[src/rtl/dut_clock_sequencer.sv]
// Clock/reset sequencer for a Tiny Tapeout DUT: divided clock, reset hold,
// free-run, halt, single-step and restart, all registered off the board clock.
module dut_clock_sequencer #(
    parameter int DIV_WIDTH   = 16,
    parameter int DEFAULT_DIV = 5000,
    parameter int RST_CYCLES  = 8,
    parameter int CNT_WIDTH   = 16
) (
    input  logic                 CLK,
    input  logic                 rst,
    input  logic                 div_load,
    input  logic [DIV_WIDTH-1:0] div_value,
    input  logic                 run_req,
    input  logic                 halt_req,
    input  logic                 step_req,
    input  logic                 restart_req,
    output logic                 clk_dut,
    output logic                 rst_dut_n,
    output logic [2:0]           state,
    output logic [CNT_WIDTH-1:0] cycle_count
);

    localparam int HOLD_WIDTH = $clog2(RST_CYCLES + 1);
    localparam logic [HOLD_WIDTH-1:0] HOLD_LAST = HOLD_WIDTH'(RST_CYCLES);

    typedef enum logic [2:0] {
        S_HOLD = 3'd0,
        S_RUN  = 3'd1,
        S_HALT = 3'd2,
        S_STEP = 3'd3
    } seqState_t;

    seqState_t              state_q;
    logic                   clkDut_q;
    logic                   rstDutN_q;
    logic [DIV_WIDTH-1:0]   divCur_q;
    logic [DIV_WIDTH-1:0]   divPend_q;
    logic [DIV_WIDTH-1:0]   divCnt_q;
    logic [HOLD_WIDTH-1:0]  holdCnt_q;
    logic [CNT_WIDTH-1:0]   cycleCnt_q;
    logic                   haltPend_q;
    logic                   runPend_q;

    logic clkEn;
    logic atTerm;
    logic riseEv;
    logic fallEv;
    logic haltNow;

    assign clkEn  = (state_q != S_HALT);
    assign atTerm = (divCnt_q == divCur_q);
    assign riseEv = clkEn && atTerm && !clkDut_q;
    assign fallEv = clkEn && atTerm && clkDut_q;
    // A halt lands on the falling edge, or at once if the low phase has just begun.
    assign haltNow = (state_q == S_RUN) && (haltPend_q || halt_req) &&
                     (fallEv || (!clkDut_q && divCnt_q == '0));

    always_ff @(posedge CLK) begin
        if (rst) begin
            state_q    <= S_HOLD;
            clkDut_q   <= 1'b0;
            rstDutN_q  <= 1'b0;
            divCur_q   <= DIV_WIDTH'(DEFAULT_DIV);
            divPend_q  <= DIV_WIDTH'(DEFAULT_DIV);
            divCnt_q   <= '0;
            holdCnt_q  <= '0;
            cycleCnt_q <= '0;
            haltPend_q <= 1'b0;
            runPend_q  <= 1'b0;
        end else begin
            if (div_load) begin
                divPend_q <= div_value;
            end

            if (restart_req) begin
                state_q    <= S_HOLD;
                clkDut_q   <= 1'b0;
                rstDutN_q  <= 1'b0;
                divCnt_q   <= '0;
                holdCnt_q  <= '0;
                cycleCnt_q <= '0;
                haltPend_q <= 1'b0;
                runPend_q  <= 1'b0;
            end else begin
                if (!clkEn) begin
                    divCnt_q <= '0;
                    clkDut_q <= 1'b0;
                end else if (atTerm) begin
                    divCnt_q <= '0;
                    clkDut_q <= !clkDut_q;
                end else begin
                    divCnt_q <= divCnt_q + 1'b1;
                end

                // New divider only takes effect at a period boundary so no runt phase is produced.
                if (fallEv || !clkEn) begin
                    divCur_q <= divPend_q;
                end

                case (state_q)
                    S_HOLD: begin
                        if (riseEv && holdCnt_q != HOLD_LAST) begin
                            holdCnt_q <= holdCnt_q + 1'b1;
                        end
                        if (fallEv && holdCnt_q == HOLD_LAST) begin
                            rstDutN_q  <= 1'b1;
                            cycleCnt_q <= '0;
                            state_q    <= S_RUN;
                        end
                    end
                    S_RUN: begin
                        if (haltNow) begin
                            state_q    <= S_HALT;
                            clkDut_q   <= 1'b0;
                            divCnt_q   <= '0;
                            haltPend_q <= 1'b0;
                        end else begin
                            if (halt_req) begin
                                haltPend_q <= 1'b1;
                            end
                            if (riseEv) begin
                                cycleCnt_q <= cycleCnt_q + 1'b1;
                            end
                        end
                    end
                    S_HALT: begin
                        runPend_q <= 1'b0;
                        if (step_req) begin
                            state_q <= S_STEP;
                        end else if (run_req) begin
                            state_q <= S_RUN;
                        end
                    end
                    S_STEP: begin
                        if (halt_req) begin
                            runPend_q <= 1'b0;
                        end else if (run_req) begin
                            runPend_q <= 1'b1;
                        end
                        if (riseEv) begin
                            cycleCnt_q <= cycleCnt_q + 1'b1;
                        end
                        if (fallEv) begin
                            state_q   <= (runPend_q || (run_req && !halt_req)) ? S_RUN : S_HALT;
                            runPend_q <= 1'b0;
                        end
                    end
                    default: begin
                        state_q <= S_HOLD;
                    end
                endcase
            end
        end
    end

    assign clk_dut     = clkDut_q;
    assign rst_dut_n   = rstDutN_q;
    assign state       = state_q;
    assign cycle_count = cycleCnt_q;

endmodule
[config.mk]
export PLATFORM = asap7
export DESIGN_NAME = dut_clock_sequencer
export DESIGN_NICKNAME = d
export VERILOG_FILES = /design/src/rtl/dut_clock_sequencer.sv
export SDC_FILE = /design/constraint.sdc
export NUM_CORES = 1
export LEC_CHECK = 0
export ABC_AREA = 0
export BUFFER_PORTS_ARGS = -buffer_cell BUFx3_ASAP7_75t_R
export CAP_MARGIN = 20
export CORE_MARGIN = 3
export CORE_UTILIZATION = 25
export CORNER = BC
export CTS_CLUSTER_DIAMETER = 40
export DETAILED_ROUTE_END_ITERATION = 6
export SLEW_MARGIN = 20
export SYNTH_ARGS = -nofsm -noshare
export SYNTH_HDL_FRONTEND = slang
export SYNTH_SLANG_ARGS = --single-unit
export TNS_END_PERCENT = 5
[constraint.sdc]
# times in ps, capacitances in fF
create_clock -name CLK -period 350 [get_ports CLK]
set_clock_uncertainty 5 [all_clocks]
set_input_delay 17.5 -clock CLK [delete_from_list [all_inputs] [get_ports CLK]]
set_output_delay 17.5 -clock CLK [all_outputs]
set_load 2 [all_outputs]
# Word level (Yosys, flattened, before mapping)
# Cells that the tools add are included.
totals:
  regBits: 75
  word_cells: 81
op_classes:
  addsub: 3
  n_eq_ne: 13
  n_mux: 25
  bitwise: 1
  n_reduce_logical: 29
ops:
  columns: ["operator", "count"]
  rows:
  - ["16-bit 2-to-1 mux", 7]
  - ["16-bit one-hot mux with 3 select lines", 1]
  - ["16-bit by 1-bit adder with 16-bit output, second input constant", 2]
  - ["16-bit equality test", 1]
  - ["16-bit logical NOT", 1]
  - ["3-bit 2-to-1 mux", 5]
  - ["3-bit one-hot mux with 4 select lines", 1]
  - ["2-bit AND reduction", 5]
  - ["1-bit logical AND", 9]
  - ["1-bit 2-to-1 mux", 9]
  - ["2-bit != test, second input constant", 4]
  - ["4-bit != test, second input constant", 2]
  - ["3-bit by 2-bit equality test with 1-bit output, second input constant", 2]
  - ["4-bit by 1-bit adder with 4-bit output, second input constant", 1]
  - ["4-bit equality test, second input constant", 1]
  - ["1-bit logical OR", 4]
  - ["4-bit AND reduction", 1]
  - ["2-bit nonzero test", 2]
  - ["3-bit by 1-bit equality test with 1-bit output, second input constant", 1]
  - ["1-bit logical NOT", 3]
  - ["3-bit logical NOT", 1]
  - ["3-bit by 2-bit != test with 1-bit output, second input constant", 1]
  - ["3-bit != test, second input constant", 1]
  - ["3-bit AND reduction", 1]
  - ["other kinds (5)", 5]

# Depth between registers and ports, before layout
# Gate-level depths: netlist of run 1.
logic_depth:
  word_depth: 7
  depth_mapped: 9
  mapped_depth_nobuf: 7

# Worst setup path after synthesis of run 1
# Ideal clock, no wire load.
synth_path:
  path_kind: "reg-to-reg"
  start: "reg divCnt_q[1]"
  end: "reg divCnt_q[15]"
  setup_time_ps: 15.0
  arrival_ps: 248.7
  t_required_ps: 330.0
  setup_slack_ps: 81.2
  stages_incl_launch_ff: 9
  n_path_buf: 1
  synth_period_minus_slack_ps: 268.8
  cell_sequence: "DFFHQNx1 -> BUFx2 -> OR5x1 -> OR5x1 -> OR3x1 -> OR2x2 -> OR3x1 -> XOR2x2 -> AND2x2"
synth_between:
  elab_chain_cells: 7
synth_rtl:
  columns: ["element", "line_no", "source"]
  rows:
  - ["start: declaration", "38", "logic [DIV_WIDTH-1:0] divCnt_q;"]
  - ["start signal: assignment", "92", "divCnt_q <= divCnt_q + 1'b1;"]
  - ["parallel branches: the longest is 6 deep, another holds 16-bit by 1-bit adder with 16-bit output", null, null]
  - ["16-bit 2-to-1 mux (*)", "100", "case (state_q)"]
# Every way passes the cells marked *.
# A chain may end at the register's enable or synchronous reset.

# Worst setup path after layout of run 1
layout_path:
  start: "reg divCnt_q[0]"
  end: "reg cycleCnt_q[4] (netlist: cycle_count[4])"
layout_between:
  elab_chain_cells: 7
layout_rtl:
  columns: ["element", "line_no", "source"]
  rows:
  - ["16-bit equality test", "51", "assign atTerm = (divCnt_q == divCur_q);"]
  - ["1-bit logical AND", "52, 53", null]
  - ["1-bit logical AND", "53", "assign fallEv = clkEn && atTerm && clkDut_q;"]
  - ["1-bit logical OR", "56", "(fallEv || (!clkDut_q && divCnt_q == '0));"]
  - ["1-bit logical AND", "55", "assign haltNow = (state_q == S_RUN) && (haltPend_q || halt_req) &&"]
  - ["2-bit != test (no line)", null, null]
  - ["3-bit AND reduction (no line)", null, null]
  - ["end signal: assignment", "122", "cycleCnt_q <= cycleCnt_q + 1'b1;"]
  - ["end signal: assignment", "141", "cycleCnt_q <= cycleCnt_q + 1'b1;"]
  - ["end: declaration", "40", "logic [CNT_WIDTH-1:0] cycleCnt_q;"]
# Parallel ways exist; a longest one is shown, timed or not. The select of a mux whose other input is x is not followed.

==> results of run 1 <==
[cell type report]
class                      count  share of cell area
sequential                    74               0.341
timing repair buffer          85               0.108
inverter                      41              0.0283
clock buffer                  10              0.0182
tap                          106              0.0488
multi-input combinational    274               0.448
clock inverter                 5             0.00737
tie                            1            0.000691
[flip-flops by register name, summed over array words and instances, names as in the netlist]
signal       cells
divPend_q       16
divCnt_q        16
cycle_count     16
state            2
haltPend_q       1
divCur_q        16
rst_dut_n        1
holdCnt_q        4
runPend_q        1
clk_dut          1
[layer usage]
metal	global-route usage	wire length, um	up-vias
M7	0	0	-
M6	0	0	0
M5	0.00885	33	0
M4	0.0193	121	37
M3	0.0542	484	184
M2	0.0632	431	2056
M1	-	-	1575
[worst reg2reg max path, stage delays in order (launching register included)]
cell,delay [ps]
DFFHQNx1,59
XOR2x1,27
OR4x1,27
OR5x1,38
NOR2x1,32
AND4x1,59
OAI21x1,18
AO32x1,25
[logic make-up (layout without fill, tap and decap cells)]
kind of cell	Yosys count	after routing
DFF	74	74
xor gates and xnor gates	25	25
other	1	1
AOI/OAI and AO/OA	82	82
buffers and inverters	65	141
and+or+nand+nor	167	167
[cell usage after synthesis]
| cell type | instances | share of area |
|---|---|---|
| AND2x2 | 19 | 0.031 |
| AND3x1 | 30 | 0.049 |
| AND4x1 | 17 | 0.032 |
| AND5x1 | 5 | 0.011 |
| AO21x1 | 23 | 0.037 |
| AO32x1 | 14 | 0.030 |
| AOI21x1 | 2 | 0.0043 |
| BUFx2 | 20 | 0.027 |
| BUFx3 | 2 | 0.0033 |
| BUFx6f | 2 | 0.0054 |
| DFFHQNx1 | 74 | 0.40 |
| INVx1 | 41 | 0.033 |
| NAND2x1 | 50 | 0.081 |
| NAND3x1 | 2 | 0.0060 |
| NOR2x1 | 12 | 0.020 |
| OA211x2 | 25 | 0.054 |
| OA21x2 | 5 | 0.0095 |
| OA31x2 | 1 | 0.0041 |
| OAI21x1 | 12 | 0.026 |
| OR2x2 | 11 | 0.018 |
| OR3x1 | 10 | 0.016 |
| OR4x1 | 5 | 0.0095 |
| OR5x1 | 6 | 0.013 |
| TIELOx1 | 1 | 0.00081 |
| XNOR2x2 | 5 | 0.015 |
| XOR2x1 | 1 | 0.0033 |
| XOR2x2 | 19 | 0.057 |
[final timing paths]
path	cells after the start	end	slack (ps)	startpoint
worst min register to register	2	haltPend_q$_SDFFE_PP0P_	42	haltPend_q$_SDFFE_PP0P_
worst max register to register	7	cycle_count[4]$_SDFFE_PP0P_	59	divCnt_q[0]$_SDFF_PP0_
worst max-delay path	7	cycle_count[4]$_SDFFE_PP0P_	59	divCnt_q[0]$_SDFF_PP0_
worst min-delay path	4	divPend_q[9]$_SDFFE_PP1P_	3	div_value[9]
[stage by stage]
stage          std cells  area (sq um)  hold slack [ps]  utilization  power [mW]
2_1_floorplan        414          53.7             17.7            -       0.362
3_5_place_dp         541          58.8             34.0        0.282       0.370
6_report             596          63.3             2.59        0.303       0.582
5_1_grt              596          63.3            0.143        0.303       0.599
4_1_cts              594          63.2          0.00316        0.303       0.585
3_3_place_gp         541          58.8             33.9        0.282       0.370
[report_power, final]
part	total [mW]	switching (mW)	internal, mW
clock network	0.215	0.124	0.0910
registers	0.327	0.00498	0.322
logic	0.0403	0.0164	0.0238
total	0.582	0.146	0.437
==> qor.csv, run 1 <==
stage,metric,value,unit
sta,setup_tns,0,ps
synthesis,ys_ff_latch,74,
cells_and_area,antenna_cells,0,
clocking,cts_buffers,9,
power_and_ir_drop,irDropWorstVdd,0.00268,V
sta,clock.fmax,3440,MHz
clocking,clock_sinks,74,
clocking,postCtsSetupRepairBufs,0,
placement,gp_congestion,0.553,
sta,rsz0062_at_grt,no,
die,dieArea,427,sq um
synthesis,yosys.area_share.adder,0,
setup_path,path_max_fanout,10,
setup_path,critPathSlowestCell,DFFHQNx1,
setup_path,cp.arrival,332,ps
cells_and_area,mostFrequentLayoutCells,"DFFHQNx1 (74), NAND2x1 (50), BUFx3 (45)",
clocking,root_buffer,BUFx4,
die,row_count,53,
die,initial_core_util,0.257,
die,die_w,20.7,um
drt,num_vias,3852,
setup_path,critical_path.cell_chain,"XOR2x1, OR4x1, OR5x1, NOR2x1, AND4x1, OAI21x1, AO32x1",
synthesis,ys_seq_area_frac,0.402,
synthesis,synth_simple_gate_area_frac,0.287,
synthesis,synth_xor_area_frac,0.0750,
global_route,grt_usage,0.0297,
power_and_ir_drop,cellPowerDensity,9200,nW/um^2
sta,slew_viol_final,0,
setup_path,slowest_delay,59,ps
placement,place_hpwl,789,um
hold_path,hold_path.class,in -> reg,
power_and_ir_drop,total_leakage_power,41.6,nW
placement,dpl_worst_slack,55.2,ps
synthesis,syn_nets,437,
cells_and_area,multi_input_area,28.3,sq um
cells_and_area,drive_above_1_share,0.378,
cells_and_area,final_nets,509,
cells_and_area,final_common_cell,DFFHQNx1,
sta,period_share,0.830,
global_route,overflow,0,
placement,portBuffers,42,
setup_path,crit_type,reg -> reg,
sta,finalSetupViolations,0,
sta,worstMarginPinSlew,184,ps
die,ioPinCount,44,
setup_path,cp.buffers_inverters,0,
synthesis,syn-cell-area,53.7,sq um
global_route,grt_max_degree,42,
synthesis,synth_compound_area_frac,0.166,
synthesis,ys_types,27,
flow_run,drv_cap,0,
clocking,htreeDepth,3,
cells_and_area,fill_cells,900,
cells_and_area,ff_latch_area,21.6,sq um
sta,maxSlewHeadroom,0.426,
synthesis,avgSynthCellArea,0.130,sq um
die,core_area,209,sq um
synthesis,netlist_instances,414,
drt,drc,0,
setup_path,cp-end-kind,register,
clocking,clkTransAtPathRegs,18,ps
drt,wire_per_inst,1.80,um
outcome,status,"finished, final reports clean",
sta,hold_viol,0,
clocking,cts-hold-fix-buffers,38,
setup_path,start_kind,register,
synthesis,yosys_warnings,1,
setup_path,required,392,ps
drt,initialDrtViolationCount,121,
sta,fin_ws,59.5,ps
global_route,grt_pass1_wl,1680,um
global_route,first_global_vias,3480,
drt,finalWirelength,1070,um
clocking,cts_tree,done,
die,die_h,20.7,um
drt,ant_nets,0,
clocking,cts_buffer_depth,2,
clocking,post_cts_resize_count,0,
synthesis,synth_comb_area_leader,simple AND/OR/NAND/NOR gates,
setup_path,cp_top_family,simple AND/OR/NAND/NOR gates,
sta,finalCriticalPeriod,291,ps
drt,dr.pass1.iters,4,
cells_and_area,area_growth_syn_to_layout,18.0,%
clocking,clkLatencyLatePin,48,ps
drt,vias_per_cell,6.46,
Power figures use the tool's default switching activity.
==> run 2, diff against run 1 <==
==> constraint.sdc (replaced) <==
# times in ps, capacitances in fF
create_clock -name CLK -period 300 [get_ports CLK]
set_clock_uncertainty 5 [all_clocks]
set_input_delay 15 -clock CLK [delete_from_list [all_inputs] [get_ports CLK]]
set_output_delay 15 -clock CLK [all_outputs]
set_load 2 [all_outputs]
==> qor.csv, run 2 (same netlist as run 1, synthesis figures left out) <==
stage,metric,value,unit
drt,dr.pass1.iters,4,
die,initial_core_util,0.257,
global_route,grt_usage,0.0312,
cells_and_area,final_common_cell,DFFHQNx1,
power_and_ir_drop,cellPowerDensity,12200,nW/um^2
sta,slew_viol_final,0,
cells_and_area,final_nets,527,
setup_path,required,336,ps
drt,wire_per_inst,1.81,um
power_and_ir_drop,combPwrFrac,0.063,
setup_path,start_kind,register,
die,core_area,209,sq um
placement,gp_congestion,0.554,
clocking,htreeDepth,3,
clocking,post_cts_resize_count,0,
setup_path,cp.arrival,313,ps
sta,period_share,0.923,
setup_path,path_max_fanout,5,
cells_and_area,antenna_cells,0,
power_and_ir_drop,internal_power,0.637,mW
drt,initialDrtViolationCount,96,
outcome,status,"finished, final reports clean",
clocking,cts_tree,done,
setup_path,cp-end-kind,register,
sta,worstMarginPinSlew,184,ps
clocking,root_buffer,BUFx4,
cells_and_area,drive_above_1_share,0.400,
clocking,clock_sinks,74,
sta,hold_viol,0,
flow_run,drv_cap,0,
global_route,grt_max_degree,41,
cells_and_area,mostFrequentLayoutCells,"DFFHQNx1 (74), BUFx3 (53), NAND2x1 (50)",
clocking,cts_buffer_depth,2,
power_and_ir_drop,total_leakage_power,44.5,nW
cells_and_area,area_growth_syn_to_layout,23.1,%
clocking,clkLatencyLatePin,49,ps
clocking,cts_buffers,9,
drt,ant_nets,0,
sta,maxSlewHeadroom,0.424,
sta,rsz0062_at_grt,no,
drt,finalWirelength,1110,um
placement,portBuffers,42,
sta,finalCriticalPeriod,277,ps
die,ioPinCount,44,
cells_and_area,final_util,0.317,
drt,drc,0,
sta,setup_tns,0,ps
hold_path,hold_path.class,in -> reg,
drt,vias_per_cell,6.25,
power_and_ir_drop,irDropWorstVdd,0.00307,V
die,die_w,20.7,um
global_route,grt_pass1_wl,1740,um
power_and_ir_drop,swShare,0.212,
die,dieArea,427,sq um
power_and_ir_drop,pwr-share-clk,0.466,
drt,num_vias,3836,
setup_path,crit_type,reg -> reg,
global_route,overflow,0,
global_route,first_global_vias,3556,
die,row_count,53,
sta,finalSetupViolations,0,
power_and_ir_drop,p_sw,0.172,mW
power_and_ir_drop,p_seq_frac,0.471,
sta,clock.fmax,3610,MHz
die,die_h,20.7,um
placement,place_hpwl,816,um
clocking,clkTransAtPathRegs,19,ps
-- run 2: cell count changes in the layout (fill, tap and decap cells not counted), sizes merged --
cell,previous run,this run
INV,46,42
BUF,95,116
CKINVDC,0,1
-- run 2: power groups by stage --
| stage | Sequential (mW) | Clock (mW) | Combinational [mW] |
|---|---|---|---|
| finish | 0.381 | 0.377 | 0.0509 |
| global placement | 0.395 | 0 | 0.0368 |
| CTS | 0.381 | 0.379 | 0.0489 |
| global route | 0.381 | 0.392 | 0.0533 |
| detailed placement | 0.395 | 0 | 0.0373 |
| floorplan | 0.394 | 0 | 0.0282 |
-- run 2: routing by layer --
metal  track usage  wire, um  up-vias
M6               0         0        0
M2          0.0627       441     2038
M1               -         -     1611
M5         0.00728        23        0
M3          0.0598       523      157
M7               0         0        -
M4          0.0230       126       30
-- run 2: worst max-delay path: stages (launching register included) --
cell and delay, ps:
DFFHQNx1 53, XOR2x2 25, OR4x1 26, OR5x1 39, OR4x1 30, OA211x2 32, OR4x1 27, BUFx2 15
OAI21x1 5, BUFx2 14
-- run 2: timing repair --
item | 4_1_cts | 5_1_grt
hold buffers | 43 | 6
setup buffers | 0 | 0
endpoints found under the hold margin | 26 | 6
-- run 2: area by class of cell --
type,instances,area (sq um)
Clock inverter,2,0.394
Tap cell,106,3.09
Fill cell,923,143
Timing Repair Buffer,103,8.35
Sequential cell,74,21.6
Clock buffer,13,2.46
Multi-Input combinational cell,274,28.3
Inverter,41,1.79
Tie cell,1,0.0437
-- run 2: worst paths after layout --
check / from / to / slack, ps / cells after the start
worst max-delay path: divCnt_q[11]$_SDFF_PP0_ / state[0]$_SDFFE_PP0P_ / 23 / 9
worst min-delay path: halt_req / haltPend_q$_SDFFE_PP0P_ / 2 / 4
worst max register to register: divCnt_q[11]$_SDFF_PP0_ / state[0]$_SDFFE_PP0P_ / 23 / 9
worst min register to register: rst_dut_n$_SDFFE_PP0P_ / rst_dut_n$_SDFFE_PP0P_ / 42 / 2
-- run 2: metrics by stage --
| step | instance area, sq um | hold slack (ps) | worst slack [ps] | total power [mW] | cells |
|---|---|---|---|---|---|
| 5_1_grt | 66.1 | 0.412 | 17.8 | 0.826 | 614 |
| 2_1_floorplan | 53.7 | 15.2 | 31.2 | 0.422 | 414 |
| 3_5_place_dp | 59.6 | 31.5 | 26.2 | 0.432 | 550 |
| 3_3_place_gp | 59.6 | 31.0 | 29.1 | 0.432 | 550 |
| 6_report | 66.1 | 2.02 | 23.2 | 0.808 | 614 |
| 4_1_cts | 65.6 | 0.507 | 26.5 | 0.809 | 608 |
==> run 3, diff against run 2 <==
==> constraint.sdc (replaced) <==
# times in ps, capacitances in fF
create_clock -name CLK -period 300 [get_ports CLK]
set_clock_uncertainty 5 [all_clocks]
set_input_delay 45 -clock CLK [delete_from_list [all_inputs] [get_ports CLK]]
set_output_delay 45 -clock CLK [all_outputs]
set_load 2 [all_outputs]
==> qor.csv, run 3 (same netlist as run 1, synthesis figures left out) <==
stage,metric,value,unit
cells_and_area,final_util,0.300,
die,ioPinCount,44,
global_route,grt_usage,0.0299,
global_route,grt_pass1_wl,1650,um
flow_run,drv_cap,0,
power_and_ir_drop,irDropWorstVdd,0.00318,V
die,row_count,53,
drt,ant_nets,0,
die,dieArea,427,sq um
clocking,post_cts_resize_count,0,
drt,drc,0,
global_route,first_global_vias,3302,
clocking,root_buffer,BUFx4,
sta,rsz0062_at_grt,no,
drt,dr.pass1.iters,4,
placement,dpl_cell_area,59.7,sq um
power_and_ir_drop,cellPowerDensity,12700,nW/um^2
power_and_ir_drop,total_leakage_power,42.3,nW
cells_and_area,mostFrequentLayoutCells,"DFFHQNx1 (74), BUFx3 (54), NAND2x1 (50)",
clocking,postCtsSetupRepairBufs,0,
sta,setup_tns,0,ps
cells_and_area,drive_above_1_share,0.338,
sta,clock.fmax,3630,MHz
setup_path,cp_top_family,simple AND/OR/NAND/NOR gates,
drt,vias_per_cell,6.46,
cells_and_area,area_growth_syn_to_layout,16.6,%
cells_and_area,antenna_cells,0,
setup_path,start_kind,register,
clocking,clkTransAtPathRegs,20,ps
drt,wire_per_inst,1.89,um
setup_path,r2r_start,divCnt_q[8]$_SDFF_PP0_,
setup_path,slowest_delay,53,ps
clocking,cts_buffers,9,
cells_and_area,final_nets,479,
setup_path,critPathSlowestCell,DFFHQNx1,
setup_path,path_max_fanout,16,
drt,num_vias,3662,
global_route,grt_max_degree,41,
sta,slew_viol_final,0,
setup_path,cp.arrival,310,ps
die,die_h,20.7,um
sta,worstMarginPinSlew,83.1,ps
die,die_w,20.7,um
setup_path,critical_path.cell_chain,"XOR2x2, OR4x1, OR5x1, NOR2x1, AND3x1, AND2x2, AO32x1",
sta,finalSetupViolations,0,
setup_path,crit_type,reg -> reg,
sta,finalCriticalPeriod,275,ps
clocking,cts_buffer_depth,2,
setup_path,critPathLaunch,divCnt_q[8]$_SDFF_PP0_,
sta,maxSlewHeadroom,0.740,
die,core_area,209,sq um
clocking,clock_sinks,74,
drt,finalWirelength,1070,um
placement,place_hpwl,819,um
clocking,cts-hold-fix-buffers,0,
hold_path,hold_path.class,in -> reg,
global_route,overflow,0,
clocking,cts_tree,done,
hold_path,min_from,div_value[2],
sta,period_share,0.917,
clocking,clkLatencyLatePin,49,ps
setup_path,required,335,ps
setup_path,cp.buffers_inverters,0,
drt,initialDrtViolationCount,92,
setup_path,cp-end-kind,register,
placement,portBuffers,42,
cells_and_area,design_area,62.6,sq um
sta,hold_viol,0,
cells_and_area,final_common_cell,DFFHQNx1,
placement,gp_congestion,0.554,
outcome,status,"finished, final reports clean",
clocking,htreeDepth,3,
die,initial_core_util,0.257,
-- run 3: changes by cell type in the layout (fill, tap and decap cells not counted), sizes merged --
cell | before | now
INV | 42 | 43
BUF | 116 | 68
-- run 3: where the power goes --
part           switching, mW  total (mW)  leakage (nW)  internal, mW
sequential           0.00521       0.380          11.8         0.375
clock                  0.154       0.375          2.42         0.221
combinational         0.0169      0.0368          28.1        0.0199
total                  0.177       0.792          42.3         0.616
-- run 3: per-stage QoR --
| step | hold slack [ps] | std cells | power (mW) | worst slack, ps |
|---|---|---|---|---|
| after detailed placement | 40.2 | 551 | 0.432 | 26.0 |
| after CTS | 6.52 | 567 | 0.796 | 27.9 |
| final | 7.44 | 567 | 0.792 | 24.9 |
| after global routing | 4.75 | 567 | 0.809 | 18.2 |
| after floorplan | 38.7 | 414 | 0.422 | 31.2 |
| after global placement | 39.8 | 551 | 0.432 | 29.2 |
-- run 3: final timing paths --
check / endpoint / slack, ps / depth (start not counted)
setup / recovery: cycle_count[4]$_SDFFE_PP0P_ / 25 / 7
hold / removal: divPend_q[2]$_SDFFE_PP0P_ / 7 / 2
setup reg to reg: cycle_count[4]$_SDFFE_PP0P_ / 25 / 7
hold reg to reg: runPend_q$_SDFFE_PP0P_ / 41 / 2
-- run 3: cell type report --
class                   instances  area, sq um
well taps                     106         3.09
inverters                      41         1.79
multi-input cells             274         28.3
clock inverters                 3        0.539
tie cells                       1       0.0437
clock buffers                  13         2.35
fillers                       917          146
flip-flops and latches         74         21.6
repair buffers                 55         4.87
-- run 3: metal layers --
| metal | vias up | share of wire | GRT usage | wire [um] |
|---|---|---|---|---|
| M6 | 0 | 0 | 0 | 0 |
| M1 | 1516 | - | - | - |
| M5 | 0 | 0.026 | 0.00995 | 28 |
| M7 | - | 0 | 0 | 0 |
| M4 | 37 | 0.11 | 0.0191 | 115 |
| M2 | 1943 | 0.41 | 0.0631 | 435 |
| M3 | 166 | 0.46 | 0.0546 | 489 |
